**src/rtl/pca_pkg.sv**
```systemverilog
// Shared register-map constants, default byte values and the commit-mode
// encoding for the PCA-style PWM register store.
package pca_pkg;

  localparam int unsigned PCA_NUM_CH       = 16;
  localparam int unsigned PCA_BYTES_PER_CH = 4;

  // Channel 0 and broadcast register addresses (byte 0 .. byte 3).
  localparam logic [7:0] PCA_LED_0_ON_L    = 8'h06;
  localparam logic [7:0] PCA_LED_0_ON_H    = 8'h07;
  localparam logic [7:0] PCA_LED_0_OFF_L   = 8'h08;
  localparam logic [7:0] PCA_LED_0_OFF_H   = 8'h09;
  localparam logic [7:0] PCA_ALL_LED_ON_L  = 8'hFA;
  localparam logic [7:0] PCA_ALL_LED_ON_H  = 8'hFB;
  localparam logic [7:0] PCA_ALL_LED_OFF_L = 8'hFC;
  localparam logic [7:0] PCA_ALL_LED_OFF_H = 8'hFD;

  // Power-up byte values: OFF_H bit 4 set means the output is fully off.
  localparam logic [7:0] PCA_ON_L_DEFAULT  = 8'h00;
  localparam logic [7:0] PCA_ON_H_DEFAULT  = 8'h00;
  localparam logic [7:0] PCA_OFF_L_DEFAULT = 8'h00;
  localparam logic [7:0] PCA_OFF_H_DEFAULT = 8'h10;

  localparam logic [31:0] PCA_RESET_CH_VALUE = {PCA_OFF_H_DEFAULT, PCA_OFF_L_DEFAULT,
                                                PCA_ON_H_DEFAULT,  PCA_ON_L_DEFAULT};

  typedef enum logic {
    COMMIT_PER_CH  = 1'b0,  // commit as soon as every byte of a channel is written
    COMMIT_ON_STOP = 1'b1   // commit fully written channels on the bus STOP pulse
  } commit_mode_e;

endpackage

```
**src/rtl/pwm_shadow_channel.sv**
```systemverilog
// One channel: staging word, per-byte dirty flags, committed shadow word and
// a one-cycle commit pulse whenever the shadow loads.
module pwm_shadow_channel
  import pca_pkg::*;
#(
  parameter int unsigned             BYTES       = 4,
  parameter logic [8*BYTES-1:0]      RESET_VALUE = '0
) (
  input  logic                 clk_i,
  input  logic                 rst_i,
  input  logic [BYTES-1:0]     byte_we_i,
  input  logic [7:0]           data_i,
  input  logic                 stop_i,
  input  logic                 mode_i,
  output logic [8*BYTES-1:0]   staging_o,
  output logic [8*BYTES-1:0]   shadow_o,
  output logic                 commit_o
);

  localparam int unsigned CW = 8 * BYTES;

  logic [CW-1:0]    staging_q, staging_d;
  logic [CW-1:0]    shadow_q,  shadow_d;
  logic [BYTES-1:0] dirty_q,   dirty_d;
  logic             commit_q;
  logic             commit_go;
  commit_mode_e     mode;

  assign mode      = commit_mode_e'(mode_i);
  // Decided on the registered flags only: a byte written this cycle cannot
  // complete the channel until the next edge.
  assign commit_go = (&dirty_q) && ((mode == COMMIT_PER_CH) || stop_i);

  // Next state: byte writes land in staging; a commit copies the pre-edge
  // staging word and clears every flag except bytes written this same cycle.
  always_comb begin
    // NOTE: every variable gets a default before any branch, so no path can leave it unassigned and infer a latch.
    staging_d = staging_q;
    for (int k = 0; k < BYTES; k++) begin
      if (byte_we_i[k]) staging_d[k*8 +: 8] = data_i;
    end
    dirty_d  = (commit_go ? '0 : dirty_q) | byte_we_i;
    shadow_d = commit_go ? staging_q : shadow_q;
  end

  // State registers with synchronous reset that overrides writes and commits.
  always_ff @(posedge clk_i) begin
    // NOTE: non-blocking assignments so each register samples pre-edge values regardless of statement order.
    if (rst_i) begin
      // NOTE: the staging word is reset too, because its value is visible on read-back and in the next commit.
      staging_q <= RESET_VALUE;
      shadow_q  <= RESET_VALUE;
      dirty_q   <= '0;
      commit_q  <= 1'b0;
    end else begin
      staging_q <= staging_d;
      shadow_q  <= shadow_d;
      dirty_q   <= dirty_d;
      commit_q  <= commit_go;
    end
  end

  assign staging_o = staging_q;
  assign shadow_o  = shadow_q;
  assign commit_o  = commit_q;

endmodule

```
**src/rtl/pwm_shadow_bank.sv**
```systemverilog
// Bank of NUM_CH shadowed PWM channels between the I2C register decoder and
// the PWM generators: address decode, broadcast writes and registered read-back.
module pwm_shadow_bank
  import pca_pkg::*;
#(
  parameter int unsigned                  NUM_CH         = PCA_NUM_CH,
  parameter int unsigned                  BYTES_PER_CH   = PCA_BYTES_PER_CH,
  parameter logic [7:0]                   BASE_ADDR      = PCA_LED_0_ON_L,
  parameter logic [7:0]                   ALL_ADDR       = PCA_ALL_LED_ON_L,
  parameter logic [8*BYTES_PER_CH-1:0]    RESET_CH_VALUE = PCA_RESET_CH_VALUE
) (
  input  logic                               clk_i,
  input  logic                               rst_i,
  input  logic                               wr_en_i,
  input  logic [7:0]                         wr_addr_i,
  input  logic [7:0]                         wr_data_i,
  input  logic                               stop_i,
  input  logic                               commit_mode_i,
  input  logic [7:0]                         rd_addr_i,
  output logic [7:0]                         rd_data_o,
  output logic [NUM_CH*8*BYTES_PER_CH-1:0]   shadow_o,
  output logic [NUM_CH-1:0]                  commit_o
);

  localparam int unsigned CW = 8 * BYTES_PER_CH;

  // Addresses are widened to 9 bits so a channel range running past 8'hFF
  // cannot alias onto low addresses.
  logic [8:0] wr_addr9, rd_addr9;
  assign wr_addr9 = {1'b0, wr_addr_i};
  assign rd_addr9 = {1'b0, rd_addr_i};

  logic [NUM_CH-1:0][BYTES_PER_CH-1:0] byte_we;
  logic [NUM_CH-1:0][CW-1:0]           staging;
  logic [7:0]                          rd_data_q, rd_data_d;

  // Write decode: a byte enable fires for its own address or its broadcast slot.
  always_comb begin
    byte_we = '0;
    for (int c = 0; c < NUM_CH; c++) begin
      for (int k = 0; k < BYTES_PER_CH; k++) begin
        if (wr_en_i &&
            ((wr_addr9 == 9'(int'(BASE_ADDR) + c*BYTES_PER_CH + k)) ||
             (wr_addr9 == 9'(int'(ALL_ADDR) + k)))) begin
          byte_we[c][k] = 1'b1;
        end
      end
    end
  end

  // Read mux over staging bytes; anything outside the channel range reads 0.
  always_comb begin
    rd_data_d = '0;
    for (int c = 0; c < NUM_CH; c++) begin
      for (int k = 0; k < BYTES_PER_CH; k++) begin
        if (rd_addr9 == 9'(int'(BASE_ADDR) + c*BYTES_PER_CH + k)) begin
          rd_data_d = staging[c][k*8 +: 8];
        end
      end
    end
  end

  // Registered read-back data.
  always_ff @(posedge clk_i) begin
    if (rst_i) rd_data_q <= '0;
    else       rd_data_q <= rd_data_d;
  end

  assign rd_data_o = rd_data_q;

  for (genvar c = 0; c < NUM_CH; c++) begin : g_ch
    pwm_shadow_channel #(
      .BYTES       (BYTES_PER_CH),
      .RESET_VALUE (RESET_CH_VALUE)
    ) u_ch (
      .clk_i     (clk_i),
      .rst_i     (rst_i),
      .byte_we_i (byte_we[c]),
      .data_i    (wr_data_i),
      .stop_i    (stop_i),
      .mode_i    (commit_mode_i),
      .staging_o (staging[c]),
      .shadow_o  (shadow_o[c*CW +: CW]),
      .commit_o  (commit_o[c])
    );
  end

endmodule

```
**config.mk**
```make
export PLATFORM = ihp-sg13g2
export DESIGN_NAME = pwm_shadow_bank
export DESIGN_NICKNAME = d
export VERILOG_FILES = /design/src/rtl/pca_pkg.sv /design/src/rtl/pwm_shadow_channel.sv /design/src/rtl/pwm_shadow_bank.sv
export SDC_FILE = /design/constraint.sdc
export NUM_CORES = 2
export LEC_CHECK = 0
export BUFFER_PORTS_ARGS = -buffer_cell sg13g2_buf_4
export CORE_MARGIN = 17
export CORE_UTILIZATION = 35
export CTS_CLUSTER_SIZE = 8
export DETAILED_ROUTE_END_ITERATION = 10
export SLEW_MARGIN = 20
export SYNTH_ARGS = -nofsm -noshare
export SYNTH_HDL_FRONTEND = slang
export SYNTH_SLANG_ARGS = --single-unit
```
**constraint.sdc**
```tcl
create_clock -name clk_i -period 2.15 [get_ports clk_i]
set_input_delay 0.215 -clock clk_i [delete_from_list [all_inputs] [get_ports clk_i]]
set_output_delay 0.215 -clock clk_i [all_outputs]
set_load 0.02 [all_outputs]
```
**ihp-sg13g2_excerpts/config.mk**
```make
# From ihp-sg13g2/config.mk (excerpt)
# A value set with ?= is a default, which the design's own settings replace.
export DONT_USE_CELLS += \
sg13g2_lgcp_1 \
sg13g2_sighold \
sg13g2_slgcp_1 \
sg13g2_dfrbp_2
export IO_PLACER_V ?= Metal2
export IO_PLACER_H ?= Metal3
export MIN_ROUTING_LAYER    ?= Metal2
export MAX_ROUTING_LAYER    ?= Metal5
```
**ihp-sg13g2_excerpts/tech.lef**
```lef
# From ihp-sg13g2/lef/sg13g2_tech.lef (excerpt)
LAYER Metal2
  TYPE ROUTING ;
  DIRECTION VERTICAL ;
  PITCH 0.48 ;
  WIDTH 0.20 ;
END Metal2
LAYER Metal3
  TYPE ROUTING ;
  DIRECTION HORIZONTAL ;
  PITCH 0.42 ;
  WIDTH 0.20 ;
END Metal3
LAYER Metal4
  TYPE ROUTING ;
  DIRECTION VERTICAL ;
  PITCH 0.48 ;
  WIDTH 0.20 ;
END Metal4
LAYER Metal5
  TYPE ROUTING ;
  DIRECTION HORIZONTAL ;
  PITCH 0.42 ;
  WIDTH 0.20 ;
END Metal5
# From ihp-sg13g2/lef/sg13g2_stdcell.lef (excerpt)
SITE CoreSite
  CLASS CORE ;
  SIZE 0.48 BY 3.78 ;
END CoreSite
```
**ihp-sg13g2_excerpts/setRC.tcl**
```tcl
# From ihp-sg13g2/setRC.tcl (excerpt)
# kohm/um and pF/um, for estimates until the routed wires are extracted.
set_layer_rc -layer Metal2 -resistance 2.53519E-03 -capacitance 1.69121E-04
set_layer_rc -layer Metal3 -resistance 1.54329E-03 -capacitance 1.82832E-04
set_layer_rc -layer Metal4 -resistance 6.31424E-04 -capacitance 1.66454E-04
set_layer_rc -layer Metal5 -resistance 6.84051E-04 -capacitance 8.57431E-05
set_wire_rc -signal -resistance 2.07259E-03 -capacitance 1.73072E-04
set_wire_rc -clock -resistance 2.48603E-03 -capacitance 1.44812E-04
```
**ihp-sg13g2_excerpts/cells.lib**
```liberty
/* An excerpt, not the whole library; the values are those that the flow read. Cells: for some kinds
   of gate, the type with the most instances after synthesis. Some cells of the worst setup path
   after synthesis are included. Some of that path's arcs have their delay table, with only the
   index points near the path's slews and loads. Where several tables fit an arc's edges, the
   slowest sets its delay; tables that set no delay on this path are left out. Everything else is
   left out. */
/* ihp-sg13g2/lib/sg13g2_stdcell_typ_1p20V_25C.lib */
library (sg13g2_stdcell_typ_1p20V_25C) {
  delay_model : table_lookup;
  capacitive_load_unit (1,pf);
  leakage_power_unit : "1pW";
  time_unit : "1ns";
  voltage_unit : "1V";
  nom_temperature : 25;
  nom_voltage : 1.2;
  operating_conditions (sg13g2_stdcell_typ_1p20V_25C) {
    process : 1;
    temperature : 25;
    voltage : 1.2;
  }
  lu_table_template (TIMING_DELAY_7x7ds1) {
    variable_1 : input_net_transition;
    variable_2 : total_output_net_capacitance;
  }
  cell (sg13g2_a21oi_1) {
    area : 9.072;
    cell_leakage_power : 114.477;
    pin (Y) {
      direction : "output";
      function : "!((A1*A2)+B1)";
    }
    pin (A1) {
      direction : "input";
      capacitance : 0.00301392;
    }
    pin (A2) {
      direction : "input";
      capacitance : 0.00304949;
    }
    pin (B1) {
      direction : "input";
      capacitance : 0.00287829;
    }
  }
  cell (sg13g2_a22oi_1) {
    area : 10.8486;
    pin (Y) {
      direction : "output";
      function : "!((A1*A2)+(B1*B2))";
      timing () {
        related_pin : "B2";
        timing_sense : negative_unate;
        timing_type : combinational;
        when : "(A1 * !A2)";
        cell_rise (TIMING_DELAY_7x7ds1) {
          index_1 ("0.0186, 0.0966");
          index_2 ("0.001, 0.0234");
          values ( \
            "0.0488768, 0.181292", \
            "0.0767183, 0.216653" \
          );
        }
      }
    }
    pin (A1) {
      direction : "input";
      capacitance : 0.00310361;
    }
    pin (A2) {
      direction : "input";
      capacitance : 0.00309569;
    }
    pin (B1) {
      direction : "input";
      capacitance : 0.00303787;
    }
    pin (B2) {
      direction : "input";
      capacitance : 0.00301539;
    }
  }
  cell (sg13g2_and4_1) {
    area : 14.5152;
    pin (X) {
      direction : "output";
      function : "(A*B*C*D)";
      timing () {
        related_pin : "D";
        timing_sense : positive_unate;
        timing_type : combinational;
        cell_rise (TIMING_DELAY_7x7ds1) {
          index_1 ("0.0186, 0.0966");
          index_2 ("0.001, 0.0234");
          values ( \
            "0.139669, 0.222515", \
            "0.167619, 0.250848" \
          );
        }
      }
    }
    pin (A) {
      direction : "input";
      capacitance : 0.00236977;
    }
    pin (B) {
      direction : "input";
      capacitance : 0.00249579;
    }
    pin (C) {
      direction : "input";
      capacitance : 0.00249119;
    }
    pin (D) {
      direction : "input";
      capacitance : 0.00249915;
    }
  }
  cell (sg13g2_dfrbpq_1) {
    area : 48.9888;
    cell_leakage_power : 510.516;
    pin (Q) {
      direction : "output";
      function : "IQ";
    }
    pin (CLK) {
      direction : "input";
      capacitance : 0.00276968;
    }
    pin (D) {
      direction : "input";
      capacitance : 0.00141962;
    }
    pin (RESET_B) {
      direction : "input";
      capacitance : 0.00508666;
    }
    ff (IQ,IQN) {
      clear : "RESET_B'";
      clocked_on : "CLK";
      next_state : "D";
    }
  }
  cell (sg13g2_mux2_1) {
    area : 18.144;
    pin (X) {
      direction : "output";
      function : "(!S*A0)+(S*A1)";
      timing () {
        related_pin : "S";
        timing_sense : negative_unate;
        timing_type : combinational;
        when : "(A0 * !A1)";
        cell_fall (TIMING_DELAY_7x7ds1) {
          index_1 ("0.0186, 0.0966");
          index_2 ("0.001, 0.0234");
          values ( \
            "0.138607, 0.204684", \
            "0.171992, 0.237997" \
          );
        }
      }
    }
    pin (A0) {
      direction : "input";
      capacitance : 0.00278055;
    }
    pin (A1) {
      direction : "input";
      capacitance : 0.00288461;
    }
    pin (S) {
      direction : "input";
      capacitance : 0.00505031;
    }
  }
  cell (sg13g2_nand2_1) {
    area : 7.2576;
    cell_leakage_power : 81.2456;
    pin (Y) {
      direction : "output";
      function : "!(A*B)";
    }
    pin (A) {
      direction : "input";
      capacitance : 0.00288593;
    }
    pin (B) {
      direction : "input";
      capacitance : 0.00297812;
    }
  }
  cell (sg13g2_o21ai_1) {
    area : 9.072;
    pin (Y) {
      direction : "output";
      function : "!((A1+A2)*B1)";
      timing () {
        related_pin : "A1";
        timing_sense : negative_unate;
        timing_type : combinational;
        cell_rise (TIMING_DELAY_7x7ds1) {
          index_1 ("0.0186, 0.0966, 0.174");
          index_2 ("0.001, 0.0234");
          values ( \
            "0.0668415, 0.223627", \
            "0.0953483, 0.256032", \
            "0.113884, 0.283765" \
          );
        }
      }
    }
    pin (A1) {
      direction : "input";
      capacitance : 0.00337155;
    }
    pin (A2) {
      direction : "input";
      capacitance : 0.0033406;
    }
    pin (B1) {
      direction : "input";
      capacitance : 0.00320963;
    }
  }
}
```
# Word-level counts from Yosys, hierarchy flattened
# Index checks and enable logic that the tools add are counted.
# classes
eq_ne,132
mux,144
n_bitwise,17
reduce_logical,161
# op_table
operator,n
$eq A8 B6 Y1 const B,64
$mux W8,64
$eq A8 B5 Y1 const B,32
$eq A8 B4 Y1 const B,16
$eq A8 B7 Y1 const B,12
$logic_and A1 B1 Y1,80
$logic_or A1 B1 Y1,65
$mux W1,64
$mux W4,16
$or A4 B4 Y4,16
$reduce_and A4 Y1,16
$eq A8 B3 Y1 const B,4
$eq A8 B8 Y1 const B,4
$not A1 Y1,1
# word_totals
ff_bits,1112
input_bits,29
output_inout_bits,536
elab_cells,567

# Logic depth before layout (Yosys ltp)
# depth
ltp_word,65
depth_mapped,12
ltp_nobuf,7

# Cells and area by module
# Synthesis repeated with hierarchy kept, for this count alone.
# unflattened
cells_unflattened,5736
hier_area_um2,101811.0
# modules_own_cells
mod,n_inst,cells_per_inst,area_per_inst_um2,seq_area_each_um2
pwm_shadow_channel,16,296,5642.8,3380.2
pwm_shadow_bank,1,1000,11526.4,391.9

# Least setup slack after synthesis
# OpenSTA, ideal clock, no wires.
# synth_path
path_type,input to register
start,input rd_addr_i[3]
end,"register rd_data_q[4], in the netlist rd_data_o[4]"
setup_time_ns,0.126
arrival_time_ns,1.240
t_required_ns,2.024
path_slack_ns,0.784
path_stages,10
n_path_buf,4
path_cell_list,buf_4 -> buf_8 -> buf_8 -> buf_4 -> mux2_1 -> a22oi_1 -> nand4_1 -> o21ai_1 -> and4_1 -> a21oi_1
# synth_via
elab_chain_cells,65
word_cells_on_any_way,128
cone_classes,eq/ne (64); mux (64)
# synth_lines
element,line,source
"start, declared",pwm_shadow_bank.sv:19,"input logic [7:0] rd_addr_i,"
$eq A8 B3 Y1,pwm_shadow_bank.sv:56,if (rd_addr9 == 9'(int'(BASE_ADDR) + c*BYTES_PER_CH + k)) begin
$mux W8 (63 in series),pwm_shadow_bank.sv:56,
$mux W8 (*),pwm_shadow_bank.sv:56,
"end signal, assigned",pwm_shadow_bank.sv:66,else rd_data_q <= rd_data_d;
"end, declared",pwm_shadow_bank.sv:35,"logic [7:0] rd_data_q, rd_data_d;"
# Every way passes the cells marked *; elsewhere a longest branch is shown, timed or not.
# A chain may end at the register's enable or synchronous reset.

# Worst setup path after layout
# layout_path
start,input wr_en_i
end,register g_ch[12].u_ch.staging_q[20]
# layout_via
elab_chain_cells,2
# layout_lines
element,line,source
"start, declared",pwm_shadow_bank.sv:14,"input logic wr_en_i,"
$logic_and A1 B1 Y1,pwm_shadow_bank.sv:42,if (wr_en_i &&
$mux W1,pwm_shadow_bank.sv:42,
"end signal, assigned",pwm_shadow_channel.sv:56,staging_q <= staging_d;
"end, declared",pwm_shadow_channel.sv:22,"logic [CW-1:0] staging_q, staging_d;"
# Every way passes these cells.

# Cells and area after synthesis, for the excerpt's cell types
# synth_cells_by_type
lib_cell,n,total_area_um2
nand2_1,1449,10516.3
dfrbpq_1,1112,54475.5
a21oi_1,754,6840.3
mux2_1,421,7638.6
a22oi_1,158,1714.1
o21ai_1,110,997.9
and4_1,24,348.4
types not in the excerpt (30),1435,13822.1
all cells,5463,96353.2

# Cell delays on the worst setup path before layout
# OpenSTA, ideal clock, no wires.
# synth_path_start
path_type,input to register
input_arrival_ns,0.2150
# synth_path_arcs
lib_cell,pins,edges,input_transition_ns,fanout,output_load_pF,cell_delay_ns
buf_4,A to X,rise to rise,0.0000,5,0.0244,0.0800
buf_8,A to X,rise to rise,0.0407,10,0.0326,0.0790
buf_8,A to X,rise to rise,0.0306,10,0.0478,0.0800
buf_4,A to X,rise to rise,0.0374,10,0.0495,0.1207
mux2_1,S to X,rise to fall,0.0656,1,0.0030,0.1645
a22oi_1,B2 to Y,fall to rise,0.0354,1,0.0031,0.0676
nand4_1,D to Y,rise to fall,0.0726,1,0.0033,0.1192
o21ai_1,A1 to Y,fall to rise,0.0797,1,0.0026,0.1002
and4_1,D to X,rise to rise,0.0669,1,0.0030,0.1643
a21oi_1,A1 to Y,rise to fall,0.0397,1,0.0014,0.0493
# synth_path_end
arrival_time_ns,1.2397
t_required_ns,2.0240
path_slack_ns,0.7843

==> flow_metrics.env <==
export IMPL_crit_path_end_kind="flip-flop"
export IMPL_cp_data_arrival_time_ns=2.20
export IMPL_violations="max-fanout violations"
export IMPL_fin_nets=7502
export IMPL_seqPwrFrac=0.566
export IMPL_tap_cells=0
export IMPL_route_detailed_drc=0
export IMPL_dpl_hpwl_mm=260
export IMPL_hold_ws_ns=0.291
export IMPL_grt_max_degree=17
export IMPL_grt_ovfl_total=0
export IMPL_status="finished, violations left"
export IMPL_first_global_vias=45200
export IMPL_drive_above_1_share=0.118
export IMPL_synth_seq_cells=1112
export IMPL_drv_fanout=1
export IMPL_gp_congestion=0.682
export IMPL_drv_cap=0
export IMPL_synthTopCellsByArea="dfrbpq_1 (57%), nand2_1 (11%), mux2_1 (7.9%)"
export IMPL_clockBufferDepth=4
export IMPL_finalWirelength_mm=310
export IMPL_dpl_instance_area_um2=112000
export IMPL_p_switching_uw=7770
export IMPL_coreArea_um2=273000
export IMPL_yosys_area_top_type="dfrbpq_1"
export IMPL_synth_seq_area_share=0.565
export IMPL_die_w_um=559
export IMPL_synth_top_area_share=0.565
export IMPL_diodes=0
export IMPL_first_iter_violations=4308
export IMPL_slowest_stage="dlygate4sd3_1"
export IMPL_crit_required_ns=2.43
export IMPL_worst_pin_slew_ns=0.744
export IMPL_grtUsagemetal2=0.277
export IMPL_avgSynthCellArea_um2=17.6
export IMPL_rsz0062_at_grt="no"
export IMPL_grt_use_metal4=0.0146
export IMPL_worstPathCellList="dlygate4sd3_1 > buf_4 > buf_1 > buf_1 > buf_1 > buf_1 > o21ai_1 > buf_2 > mux2_1 > nor2b_1"
export IMPL_syn_area_um2=96400
export IMPL_root_buffer="buf_16"
export IMPL_syn_to_final_growth_pct=26.3
export IMPL_via_count=46100
export IMPL_vias_per_cell=6.16
export IMPL_post_route_period_util=0.892
export IMPL_cp_common_cell="buf_1"
export IMPL_clk_pin_slew_ns=0.02
export IMPL_die_h_um=559
export IMPL_drtAntennaViolNets=0
export IMPL_p_per_area_nw_per_um2=407
export IMPL_metal3_usage=0.209
export IMPL_leakagePower_uw=10.2
export IMPL_slew_violations=0
export IMPL_cts_inserted_buffers=188
export IMPL_holdCritPathClass="flip-flop to flip-flop"
export IMPL_drt_first_pass_iters=5
export IMPL_crit_fanout=8
export IMPL_critical_path_class="primary input to flip-flop"
export IMPL_dieArea_um2=312000
export IMPL_insertion_delay_ns=0.48
export IMPL_num_rows=138
export IMPL_wl_per_cell_um=41.5
export IMPL_start_util=0.352
export IMPL_yosysMostFrequentCell="nand2_1"
export IMPL_synthTopCellsByCount="nand2_1 (1449), dfrbpq_1 (1112), a21oi_1 (754)"
export IMPL_final_area_um2=122000
export IMPL_ys_dominant_reg_cell="dfrbpq_1"
export IMPL_n_fill_cell=16100
export IMPL_intPower_uw=41700
export IMPL_synth_cell_types=37
export IMPL_cts_num_sinks=1112
export IMPL_grt_pass1_wl_mm=422
export IMPL_yosys_warnings=1
export IMPL_cpPeakStageDelay_ns=0.41
export IMPL_min_period_ns=1.92
export IMPL_pin_count=565
export IMPL_crit_path_start_kind="primary input"
export IMPL_hold_viol=0
export IMPL_slew_headroom=0.703
export IMPL_timing_fmax_ghz=0.522
export IMPL_antenna_found_initial=1
export IMPL_layout_core_utilization=0.445
export IMPL_clock_skew_ns=0.0757
export IMPL_tritoncts="done"
export IMPL_swShare=0.157
export IMPL_gr_usage_all_layers=0.125
export IMPL_p_comb_frac=0.025
export IMPL_cts_resized=0
export IMPL_htree_num_levels=5
export IMPL_clkPwrFrac=0.409
export IMPL_top_usage_layer="Metal2"
export IMPL_io_buffers=564
export IMPL_irDropWorstVdd_v=0.0418
export IMPL_finalSetupViolCount=0
export IMPL_netlist_instances=5463
-- kinds of logic (layout without fill, tap and decap cells) --
group / after synthesis / count (layout) / synth area share
multiplexers: 426 / 426 / 0.0813
AND/OR/NAND/NOR: 2293 / 2293 / 0.191
other: 1 / 1112 / 0.0000753
flip-flops: 1112 / 1112 / 0.565
AO/OA/AOI/OAI: 1051 / 1051 / 0.103
buffers and inverters: 580 / 1488 / 0.0592
-- registers in the layout, indices dropped and copies added (netlist names) --
register	count
g_ch.u_ch.shadow_o	512
g_ch.u_ch.staging_o	512
g_ch.u_ch.commit_o	16
rd_data_o	8
g_ch.u_ch.dirty_q	64
-- timing repair --
action | in CTS | in global routing
hold endpoints to repair | 20 | 19
setup buffers | 0 | 0
hold buffers | 8 | 3
-- power by group through the flow --
stage | Clock, uW | Sequential [uW] | Combinational [uW]
after detailed placement | 0 | 28200 | 1150
after CTS | 20200 | 28000 | 1160
final | 20200 | 28000 | 1250
after global placement | 0 | 28200 | 1140
after floorplan | 0 | 28200 | 781
after global routing | 21100 | 28000 | 1330
-- placed cells by master, fill, tap and decap left out, drive strengths merged --
cell and count:
nor2 141, a221oi 18, and3 13, dfrbpq 1112, nand2 1450, o21ai 110
nand3b 20, nand3 72, buf 1466, nor3 11, mux2 421, or4 2
nor4 14, tiehi 1112, inv 11, nand2b 40, a21o 11, or2 40
nand4 48, mux4 5, dlygate4sd3 11, a22oi 158, and2 56, and4 24
nor2b 361, or3 1, a21oi 754
-- final cells by class --
type / instances / area [um^2] / area share
repair buffers: 1278 / 13900 / 0.114
tie cells: 1112 / 8070 / 0.0663
clock buffers: 199 / 9030 / 0.0742
inverters: 11 / 65.3 / 0.000537
multi-input cells: 3770 / 36200 / 0.297
flip-flops and latches: 1112 / 54500 / 0.448
-- per-stage QoR --
stage,setup WS (ns),power [uW],cells,TNS [ns]
final,0.233,49500,7482,0
after global routing,0.400,50400,7482,0
after CTS,0.516,49400,7479,0
after detailed placement,-0.0194,29400,7272,-0.0194
after global placement,0.00460,29400,7270,0
after floorplan,0.784,29000,6574,0
-- layer usage --
metal / up-vias / wire [um]
Metal1: 22100 / -
Metal2: 21300 / 139000
Metal3: 2379 / 142000
Metal4: 293 / 24200
Metal5: - / 4490
-- final timing paths --
check / start / slack [ns] / cells past startpoint / to
setup / recovery: wr_en_i / 0.23 / 10 / g_ch[12].u_ch.staging_o[20]
hold / removal: g_ch[12].u_ch.staging_o[25] / 0.29 / 2 / g_ch[12].u_ch.shadow_o[25]
hold reg to reg: g_ch[12].u_ch.staging_o[25] / 0.29 / 2 / g_ch[12].u_ch.shadow_o[25]
setup reg to reg: g_ch[8].u_ch.dirty_q[2] / 0.66 / 5 / g_ch[8].u_ch.shadow_o[21]
-- worst max-delay path, delay by kind of cell --
kind	cells	cell delay (ns)
multiplexers	1	0.16
buffers and inverters	7	1.50
AND/OR/NAND/NOR	1	0.09
AO/OA/AOI/OAI	1	0.22
Power figures use the tool's default switching activity.
